$ cat src/rtl/tipi_rpi_pkg.sv
// +----------------------------------------------------------------------------+
// | tipi_rpi_pkg : register selects and link-state encodings for the RPi link  |
// | Rev 1.0                                                                    |
// +----------------------------------------------------------------------------+
`default_nettype none

package tipi_rpi_pkg;

  localparam logic [1:0] REGSEL_TD = 2'd0;
  localparam logic [1:0] REGSEL_TC = 2'd1;
  localparam logic [1:0] REGSEL_RD = 2'd2;
  localparam logic [1:0] REGSEL_RC = 2'd3;

  typedef enum logic [1:0] {
    ST_IDLE  = 2'd0,
    ST_SHIFT = 2'd1,
    ST_FULL  = 2'd2
  } link_state_t;

endpackage

`default_nettype wire

$ cat src/rtl/rpi_shift_regs_if.sv
// +----------------------------------------------------------------------------+
// | rpi_shift_regs_if : RPi serial pins plus TI-side latch/register signals    |
// | Rev 1.0                                                                    |
// +----------------------------------------------------------------------------+
`default_nettype none

interface rpi_shift_regs_if #(
  parameter int WIDTH = 8
);

  logic             rpi_sclk;
  logic             rpi_sdata;
  logic             rpi_le;
  logic [1:0]       rpi_regsel;
  logic [WIDTH-1:0] td_in;
  logic [WIDTH-1:0] tc_in;
  logic             rpi_sout;
  logic [WIDTH-1:0] rd_q;
  logic [WIDTH-1:0] rc_q;
  logic             rd_stb;
  logic             rc_stb;
  logic             frame_err;

  // Drives the pins and latch values; the link block is the slave.
  modport master (
    output rpi_sclk, rpi_sdata, rpi_le, rpi_regsel, td_in, tc_in,
    input  rpi_sout, rd_q, rc_q, rd_stb, rc_stb, frame_err
  );

  modport slave (
    input  rpi_sclk, rpi_sdata, rpi_le, rpi_regsel, td_in, tc_in,
    output rpi_sout, rd_q, rc_q, rd_stb, rc_stb, frame_err
  );

endinterface

`default_nettype wire

$ cat src/rtl/sync_edge.sv
// +----------------------------------------------------------------------------+
// | sync_edge : async input synchronizer with rising-edge detect; optional     |
// | 3-cycle glitch filter when RPI_GLITCH_FILTER_EN is defined.  Rev 1.0       |
// +----------------------------------------------------------------------------+
`default_nettype none

module sync_edge #(
  parameter int STAGES = 2
) (
  input  wire  clk,
  input  wire  rst,
  input  wire  din,
  output logic rise
);

  logic [STAGES-1:0] r_sync;
  logic              w_level;

  always_ff @(posedge clk) begin
    if (rst) r_sync <= '0;
    else     r_sync <= {r_sync[STAGES-2:0], din};
  end

  assign w_level = r_sync[STAGES-1];

`ifdef RPI_GLITCH_FILTER_EN
  logic [1:0] r_hist;
  logic       r_filt;

  // The filtered level only moves once three consecutive samples agree.
  always_ff @(posedge clk) begin
    if (rst) begin
      r_hist <= '0;
      r_filt <= 1'b0;
    end else begin
      r_hist <= {r_hist[0], w_level};
      if (w_level == r_hist[0] && w_level == r_hist[1]) r_filt <= w_level;
    end
  end

  assign rise = w_level & r_hist[0] & r_hist[1] & ~r_filt;
`else
  logic r_prev;

  always_ff @(posedge clk) begin
    if (rst) r_prev <= 1'b0;
    else     r_prev <= w_level;
  end

  assign rise = w_level & ~r_prev;
`endif

endmodule

`default_nettype wire

$ cat src/rtl/rpi_shift_regs.sv
// +----------------------------------------------------------------------------+
// | rpi_shift_regs : bit-serial TD/TC readback and RD/RC write link to the RPi |
// | Optional macro: RPI_GLITCH_FILTER_EN.  Rev 1.0                             |
// +----------------------------------------------------------------------------+
`default_nettype none

module rpi_shift_regs
  import tipi_rpi_pkg::*;
#(
  parameter int WIDTH       = 8,
  parameter int SYNC_STAGES = 2
) (
  input wire              clk,
  input wire              rst,
  rpi_shift_regs_if.slave bus
);

`ifdef RPI_GLITCH_FILTER_EN
  localparam int FILTER_LAT = 2;
`else
  localparam int FILTER_LAT = 0;
`endif
  // Data and regsel are delayed to line up with the filtered sclk/le events.
  localparam int SYNC_TOTAL = SYNC_STAGES + FILTER_LAT;
  localparam int CNT_W      = $clog2(WIDTH + 1);
  localparam logic [CNT_W-1:0] C_CNT_MAX = CNT_W'(WIDTH);

  logic                  w_sclk_rise;
  logic                  w_le_rise;
  logic [SYNC_TOTAL-1:0] r_sdata_pipe;
  logic [1:0]            r_regsel_pipe [SYNC_TOTAL];
  logic                  w_sdata;
  logic [1:0]            w_regsel;

  logic [WIDTH-1:0]      r_shreg;
  logic [CNT_W-1:0]      r_bitcnt;
  logic [CNT_W-1:0]      w_cnt_inc;
  link_state_t           r_state;
  logic [WIDTH-1:0]      r_rd_q;
  logic [WIDTH-1:0]      r_rc_q;
  logic                  r_rd_stb;
  logic                  r_rc_stb;
  logic                  r_frame_err;

  sync_edge #(.STAGES(SYNC_STAGES)) u_sclk_sync (
    .clk  (clk),
    .rst  (rst),
    .din  (bus.rpi_sclk),
    .rise (w_sclk_rise)
  );

  sync_edge #(.STAGES(SYNC_STAGES)) u_le_sync (
    .clk  (clk),
    .rst  (rst),
    .din  (bus.rpi_le),
    .rise (w_le_rise)
  );

  always_ff @(posedge clk) begin
    if (rst) begin
      r_sdata_pipe <= '0;
      for (int i = 0; i < SYNC_TOTAL; i++) r_regsel_pipe[i] <= 2'd0;
    end else begin
      r_sdata_pipe     <= {r_sdata_pipe[SYNC_TOTAL-2:0], bus.rpi_sdata};
      r_regsel_pipe[0] <= bus.rpi_regsel;
      for (int i = 1; i < SYNC_TOTAL; i++) r_regsel_pipe[i] <= r_regsel_pipe[i-1];
    end
  end

  assign w_sdata   = r_sdata_pipe[SYNC_TOTAL-1];
  assign w_regsel  = r_regsel_pipe[SYNC_TOTAL-1];
  assign w_cnt_inc = r_bitcnt + 1'b1;

  // le has priority: a coincident sclk edge is dropped.
  always_ff @(posedge clk) begin
    if (rst) begin
      r_shreg     <= '0;
      r_bitcnt    <= '0;
      r_state     <= ST_IDLE;
      r_rd_q      <= '0;
      r_rc_q      <= '0;
      r_rd_stb    <= 1'b0;
      r_rc_stb    <= 1'b0;
      r_frame_err <= 1'b0;
    end else begin
      r_rd_stb    <= 1'b0;
      r_rc_stb    <= 1'b0;
      r_frame_err <= 1'b0;
      if (w_le_rise) begin
        r_state  <= ST_IDLE;
        r_bitcnt <= '0;
        case (w_regsel)
          REGSEL_TD: r_shreg <= bus.td_in;
          REGSEL_TC: r_shreg <= bus.tc_in;
          REGSEL_RD: begin
            if (r_state == ST_FULL) begin
              r_rd_q   <= r_shreg;
              r_rd_stb <= 1'b1;
            end else begin
              r_frame_err <= 1'b1;
            end
          end
          default: begin
            if (r_state == ST_FULL) begin
              r_rc_q   <= r_shreg;
              r_rc_stb <= 1'b1;
            end else begin
              r_frame_err <= 1'b1;
            end
          end
        endcase
      end else if (w_sclk_rise) begin
        r_shreg <= {r_shreg[WIDTH-2:0], w_sdata};
        if (r_bitcnt != C_CNT_MAX) r_bitcnt <= w_cnt_inc;
        if (r_state != ST_FULL)
          r_state <= (w_cnt_inc == C_CNT_MAX) ? ST_FULL : ST_SHIFT;
      end
    end
  end

  assign bus.rpi_sout  = r_shreg[WIDTH-1];
  assign bus.rd_q      = r_rd_q;
  assign bus.rc_q      = r_rc_q;
  assign bus.rd_stb    = r_rd_stb;
  assign bus.rc_stb    = r_rc_stb;
  assign bus.frame_err = r_frame_err;

endmodule

`default_nettype wire

$ cat src/flat_wrapper.sv
// flat-port wrapper written by rule: the top's interface ports become plain ports
module rpi_shift_regs_flat import tipi_rpi_pkg::*;
#(
  parameter int WIDTH       = 8,
  parameter int SYNC_STAGES = 2
)
  (clk, rst, bus_rpi_sclk, bus_rpi_sdata, bus_rpi_le, bus_rpi_regsel, bus_td_in, bus_tc_in, bus_rpi_sout, bus_rd_q, bus_rc_q, bus_rd_stb, bus_rc_stb, bus_frame_err);
  rpi_shift_regs_if #(.WIDTH(WIDTH)) bus_i ();
  input wire clk;
  input wire rst;
  input wire logic [$bits(bus_i.rpi_sclk)-1:0] bus_rpi_sclk;
  input wire logic [$bits(bus_i.rpi_sdata)-1:0] bus_rpi_sdata;
  input wire logic [$bits(bus_i.rpi_le)-1:0] bus_rpi_le;
  input wire logic [$bits(bus_i.rpi_regsel)-1:0] bus_rpi_regsel;
  input wire logic [$bits(bus_i.td_in)-1:0] bus_td_in;
  input wire logic [$bits(bus_i.tc_in)-1:0] bus_tc_in;
  output wire logic [$bits(bus_i.rpi_sout)-1:0] bus_rpi_sout;
  output wire logic [$bits(bus_i.rd_q)-1:0] bus_rd_q;
  output wire logic [$bits(bus_i.rc_q)-1:0] bus_rc_q;
  output wire logic [$bits(bus_i.rd_stb)-1:0] bus_rd_stb;
  output wire logic [$bits(bus_i.rc_stb)-1:0] bus_rc_stb;
  output wire logic [$bits(bus_i.frame_err)-1:0] bus_frame_err;
  assign bus_i.rpi_sclk = bus_rpi_sclk;
  assign bus_i.rpi_sdata = bus_rpi_sdata;
  assign bus_i.rpi_le = bus_rpi_le;
  assign bus_i.rpi_regsel = bus_rpi_regsel;
  assign bus_i.td_in = bus_td_in;
  assign bus_i.tc_in = bus_tc_in;
  assign bus_rpi_sout = bus_i.rpi_sout;
  assign bus_rd_q = bus_i.rd_q;
  assign bus_rc_q = bus_i.rc_q;
  assign bus_rd_stb = bus_i.rd_stb;
  assign bus_rc_stb = bus_i.rc_stb;
  assign bus_frame_err = bus_i.frame_err;
  rpi_shift_regs #(.WIDTH(WIDTH), .SYNC_STAGES(SYNC_STAGES)) u_core (.clk(clk), .rst(rst), .bus(bus_i));
endmodule
$ cat config.mk
export PLATFORM = ihp-sg13g2
export DESIGN_NAME = rpi_shift_regs_flat
export DESIGN_NICKNAME = d
export VERILOG_FILES = /design/src/rtl/tipi_rpi_pkg.sv /design/src/rtl/rpi_shift_regs_if.sv /design/src/rtl/sync_edge.sv /design/src/rtl/rpi_shift_regs.sv /design/src/flat_wrapper.sv
export SDC_FILE = /design/constraint.sdc
export NUM_CORES = 1
export LEC_CHECK = 0
export BUFFER_PORTS_ARGS = -buffer_cell sg13g2_buf_2
export CAP_MARGIN = 40
export CORE_MARGIN = 25
export CORE_UTILIZATION = 49
export DETAILED_ROUTE_END_ITERATION = 8
export PLACE_DENSITY = 0.76
export SYNTH_ARGS = -nofsm -noshare
export SYNTH_HDL_FRONTEND = slang
export SYNTH_SLANG_ARGS = --single-unit
$ cat constraint.sdc
create_clock -name clk -period 1.15 [get_ports clk]
set_clock_uncertainty 0.2 [all_clocks]
set_input_delay 0.1725 -clock clk [delete_from_list [all_inputs] [get_ports clk]]
set_output_delay 0.1725 -clock clk [all_outputs]
set_load 0.05 [all_outputs]
Word-level counts from Yosys, hierarchy flattened
Memories as Yosys holds them, arrays and structs flattened.
Cells that the tools add are included.
{"block": "word_totals", "register_bits": 41, "ram_bits": 4, "input_bits": 23, "out_inout_bits": 20, "elab_cells": 54, "mem_count": 1}
{"memory": "u_core.r_regsel_pipe", "words": 2, "width": 2, "rd": 2, "rd_clocked_by_memory_dff": 0, "write_ports": 2, "line": "rpi_shift_regs.sv:31", "source": "logic [1:0] r_regsel_pipe [SYNC_TOTAL];"}
{"block": "op_classes", "n_addsub": 1, "eq_ne": 7, "muxes": 11, "bitwise": 9, "reduce_logical": 12}
{"operator": "$mux W8", "count": 2}
{"operator": "$pmux W8 S2", "count": 1}
{"operator": "$mux W2", "count": 3}
{"operator": "$reduce_and A2 Y1", "count": 3}
{"operator": "$reduce_and A3 Y1", "count": 2}
{"operator": "$reduce_or A3 Y1", "count": 2}
{"operator": "$mux W1", "count": 5}
{"operator": "$not A1 Y1", "count": 5}
{"operator": "$reduce_or A5 Y1", "count": 1}
{"operator": "$add A4 B1 Y4 const B", "count": 1}
{"operator": "$eq A2 B2 Y1 const B", "count": 2}
{"operator": "$eq A4 B4 Y1 const B", "count": 1}
{"operator": "$ne A4 B4 Y1 const B", "count": 1}
{"operator": "$reduce_or A4 Y1", "count": 1}
{"operator": "$ne A3 B1 Y1 const B", "count": 1}
{"operator": "$and A1 B1 Y1", "count": 2}
{"operator": "$eq A2 B1 Y1 const B", "count": 1}
{"operator": "$logic_not A2 Y1", "count": 1}
{"operator": "$ne A2 B2 Y1 const B", "count": 1}
{"operator": "$or A1 B1 Y1", "count": 2}
{"operator": "$reduce_bool A2 Y1", "count": 1}
{"operator": "$reduce_or A2 Y1", "count": 1}

Logic depth before layout (Yosys ltp)
{"block": "depth", "ltp_word": 4, "mapped_depth": 6, "mapped_depth_nobuf": 4}

Modules after synthesis
A second synthesis with hierarchy kept.
{"block": "hier_totals", "hier_cells": 205, "hier_area_um2": 3948.1}
{"module": "rpi_shift_regs", "instances": 1, "cells_each": 189, "area_each_um2": 3552.6, "seq_area_each_um2": 1910.6}
{"module": "sync_edge", "instances": 2, "cells_each": 8, "area_each_um2": 197.8, "seq_area_each_um2": 147.0}

Least setup slack after synthesis
OpenSTA, ideal clock, no wires.
{"block": "synth_timing", "path_kind": "register to register", "start": "register u_core.u_le_sync.r_prev", "end": "register u_core.r_shreg[2]", "setup_ns": 0.127, "arrival_time_ns": 0.839, "t_required_ns": 0.823, "setup_slack_ns": -0.016, "stages_incl_launch_ff": 7, "path_buffers": 2, "period_less_slack_ns": 1.166, "path_cell_list": "dfrbpq_1 > nand2b_2 > buf_8 > mux2_2 > buf_8 > or3_1 > o21ai_1"}
{"block": "synth_between", "elab_chain_len": 4, "word_cells_on_any_way": 6, "cone_classes": "1 x eq/ne; 1 x mux; 2 x bitwise; 2 x reduce/logical"}
{"item": "from (decl)", "line": "sync_edge.sv:43", "source": "logic r_prev;"}
{"item": "from (signal assigned)", "line": "sync_edge.sv:47", "source": "else r_prev <= w_level;"}
{"item": "$not A1 Y1 (*)", "line": "sync_edge.sv:50", "source": "assign rise = w_level & ~r_prev;"}
{"item": "$and A1 B1 Y1 (*)", "line": "sync_edge.sv:50"}
{"item": "$ne A3 B1 Y1 (no line) or $reduce_bool A2 Y1 (tied branches)"}
{"item": "$reduce_and A2 Y1 (no line)"}
{"item": "to (signal assigned)", "line": "rpi_shift_regs.sv:93", "source": "REGSEL_TD: r_shreg <= bus.td_in;"}
{"item": "to (signal assigned)", "line": "rpi_shift_regs.sv:94", "source": "REGSEL_TC: r_shreg <= bus.tc_in;"}
{"item": "to (signal assigned)", "line": "rpi_shift_regs.sv:113", "source": "r_shreg <= {r_shreg[WIDTH-2:0], w_sdata};"}
{"item": "to (decl)", "line": "rpi_shift_regs.sv:35", "source": "logic [WIDTH-1:0] r_shreg;"}
Mark *: on every way between the ends. The rest lies on a longest branch, timed or not.
A chain may end at the register's enable or synchronous reset.

Worst setup path in the final report
Ends and elaborated chain as after synthesis.

==> impl_results.md <==
- Status: complete, but fails checks
- Failing checks: setup timing
- Hold path endpoint: u_core.bus.rc_q[1]$_SDFFE_PP0P_
- N_taps: 0
- Routability Congestion: 0.493
- Largest net degree at the start of global routing: 9
- Final worst slack: -47.8 ps
- Max_cap viols: 0
- Arrival @ worst endpoint: 1100 ps
- Core Area: 7260 um^2
- Cts bufs inserted: 9
- CP Capture Type: flip-flop
- PortBufs: 42
- Share of layout cells above drive strength 1: 0.333
- CTS root buf: buf_4
- Fillers: 336
- Die area: 19000 um^2
- Hold depth: 3
- Peak Freq: 835 MHz
- WP data required: 1060 ps
- H-tree levels: 3
- Worst-margin pin slew: 205 ps
- Vias per std cell: 5.03
- Pre-CTS WS: -98.6 ps
- Clk sink count: 45
- P_sw: 0.000433 W
- Vias post-DR: 1661
- Final setup viols: 5
- Post-synthesis sequential area ratio: 0.582
- Static Leak: 165 nW
- 1st-iter DRT viols: 56
- Total power: 0.00297 W
- Hold WC Path Type: in -> reg
- Post-route DRC: 0
- #FFs+latches synth: 45
- Clk slew on worst S/H paths: 50 ps
- Worst Path Class, Setup: reg -> reg
- Switch share: 0.146
- Reg2Reg Capture Point: u_core.r_shreg[2]$_SDFFE_PP0P_
- Metal2 WL: 4.00 mm
- Yosys warns: 1
- Worst r2r src: u_core.u_le_sync.r_prev$_SDFF_PP0_
- Detail Route Antenna Nets: 0
- Min Tclk post-route: 1200 ps
- Core Util, Final: 0.712
- First-pass GRT wire length: 10.4 mm
- Avg Inst Size Synth: 18.8 um^2
- Avg WL per Cell: 21.5 um
- RSZ-0062 raised after global routing: yes
- Initial Util: 0.522
- Fin nets: 352
- Fin crit share: 1.04
- Internal: 0.00254 W
- Final Max Tran Viols: 0
- Metal4 WL: 227 um
- Final Routed Wirelength: 7.10 mm
- Post-Syn Area: 3790 um^2
- Final Hold Viols: 0
- Worst-path fanout max: 4
- Commonest non-fill, non-tap cell in the layout: buf_2
- Height of the die: 138 um
- Grt ovf: 0
- Startpoint Class: flip-flop
- CTS Buffer Depth: 2
- Clock share of power: 0.214
- Row count: 22
- HP Start: rst
- Mapped Cells: 202
- Initial antenna violation count: 0
- GRT Overall Usage: 0.0497
- CTS tree: done
- Commonest cells after routing, fill and taps aside: buf_2, tiehi, dfrbpq_1
- Metal3 Wirelength: 2.87 mm
- Combinational power share: 0.061
- Worst r2r path cells: 6
- PwrDens: 574 nW/um^2
- I/O pin cnt: 43
- Area Growth Syn to Fin: 36.5%
- Number of global-route vias before repair: 1695
- Max_slew headroom: 0.918
- Distinct cells, synth: 28
- Diodes inserted: 0
- Max VDD drop: 3.73 mV
- R2r setup slk: -50 ps
- Seq pwr share: 0.725
- First-pass iteration count of the detailed router: 4
- Multi-input gate area: 1530 um^2
- Max-fanout violation count: 0
- FF/Latch Area: 2210 um^2
- Die width: 138 um
- Clock Latency Late Sink: 230 ps
- DPL Wire Length: 5.20 mm
## per-stage QoR
stage | area, um^2 | setup TNS, ps | instances | hold slack (ps)
3_5_place_dp | 4590 | -936 | 305 | 50.2
4_1_cts | 4990 | -228 | 329 | 6.63
3_3_place_gp | 4590 | -417 | 305 | 47.9
2_1_floorplan | 4110 | -17.6 | 246 | 46.4
6_report | 5170 | -135 | 330 | 34.9
5_1_grt | 5170 | -1040 | 330 | 17.2
## flip-flops by register name, summed over array words and instances, names as in the netlist
signal / flops
u_core.u_sclk_sync.r_sync: 2
u_core.bus.rd_q: 8
u_core.bus.rc_stb: 1
u_core.bus.rd_stb: 1
u_core.r_state: 2
u_core.r_shreg: 8
u_core.u_sclk_sync.r_prev: 1
u_core.bus.frame_err: 1
u_core.r_sdata_pipe: 2
u_core.bus.rc_q: 8
u_core.r_regsel_pipe: 4
u_core.u_le_sync.r_prev: 1
u_core.u_le_sync.r_sync: 2
u_core.r_bitcnt: 4
## power groups by stage
stage               sequential, W  combinational, W  clock (W)
CTS                       0.00215          0.000164   0.000655
global route              0.00215          0.000197   0.000721
global placement          0.00218          0.000141          0
detailed placement        0.00218          0.000143          0
finish                    0.00216          0.000181   0.000635
floorplan                 0.00218         0.0000997          0
## logic make-up (layout without fill, tap and decap cells)
group                     Yosys count  in the layout  synth area share
xor gates and xnor gates            2              2           0.00766
DFF                                45             45             0.582
other                               1             45           0.00191
and+or+nand+nor                   102            102             0.247
AOI/OAI and AO/OA                  30             30            0.0728
muxes                               9              9            0.0445
buffers and inverters              13             97            0.0440
## area by class of cell
type                       count  area share
sequential                    45       0.427
multi-input combinational    143       0.295
timing repair buffer          84       0.185
tie                           45      0.0631
clock buffer                   9      0.0253
clock inverter                 3     0.00316
inverter                       1     0.00105
## timing repair
| item | 4_1_cts | 5_1_grt |
|---|---|---|
| gates resized for setup | 20 | 29 |
| pin swaps | 15 | 27 |
| setup endpoints to repair | 25 | 28 |
| gates cloned | 0 | 0 |
| hold endpoints to repair | 6 | 0 |
| hold buffers | 6 | 0 |
| setup buffers | 6 | 1 |
## per-layer routing
metal	global-route usage	part of all wire	up-vias
Metal1	-	-	917
Metal5	0	0	-
Metal4	0.00468	0.032	0
Metal3	0.0748	0.40	30
Metal2	0.125	0.56	714
## cell usage after synthesis, drive strengths merged
| master | n | area share |
|---|---|---|
| nor3 | 1 | 0.0024 |
| nand2b | 13 | 0.033 |
| buf | 12 | 0.043 |
| or2 | 1 | 0.0024 |
| nand2 | 27 | 0.052 |
| nand3b | 9 | 0.030 |
| nor4 | 1 | 0.0057 |
| tiehi | 1 | 0.0019 |
| dfrbpq | 45 | 0.58 |
| and2 | 1 | 0.0024 |
| a21o | 1 | 0.0034 |
| nand4 | 2 | 0.0057 |
| nor2b | 16 | 0.038 |
| inv | 1 | 0.0014 |
| or3 | 8 | 0.030 |
| nand3 | 1 | 0.0024 |
| a21oi | 21 | 0.050 |
| and4 | 1 | 0.0038 |
| mux2 | 9 | 0.045 |
| o21ai | 8 | 0.019 |
| xor2 | 2 | 0.0077 |
| nor2 | 21 | 0.040 |
## how the worst max path moves through the flow
stage,start,end,slack [ps],cells past startpoint
after global routing,u_core.u_le_sync.r_prev$_SDFF_PP0_,u_core.r_shreg[2]$_SDFFE_PP0P_,-110,6
after CTS,u_core.u_le_sync.r_sync[1]$_SDFF_PP0_,u_core.bus.rd_q[2]$_SDFFE_PP0P_,-30,6
after global placement,u_core.r_regsel_pipe[0][3]$_SDFF_PP0_,u_core.bus.rd_stb$_SDFF_PP0_,-70,4
final,u_core.u_le_sync.r_prev$_SDFF_PP0_,u_core.r_shreg[2]$_SDFFE_PP0P_,-50,6
after detailed placement,u_core.r_regsel_pipe[0][3]$_SDFF_PP0_,u_core.bus.rd_q[3]$_SDFFE_PP0P_,-100,5
after floorplan,u_core.u_le_sync.r_prev$_SDFF_PP0_,u_core.r_shreg[2]$_SDFFE_PP0P_,-9,6
## critical path, cell delays in order, from the launching register on
cell and delay [ps]:
dfrbpq_1 190, nand2b_2 100, mux2_2 210, buf_8 90, buf_8 70, or3_1 130, o21ai_1 80
Power figures use the tool's default switching activity.
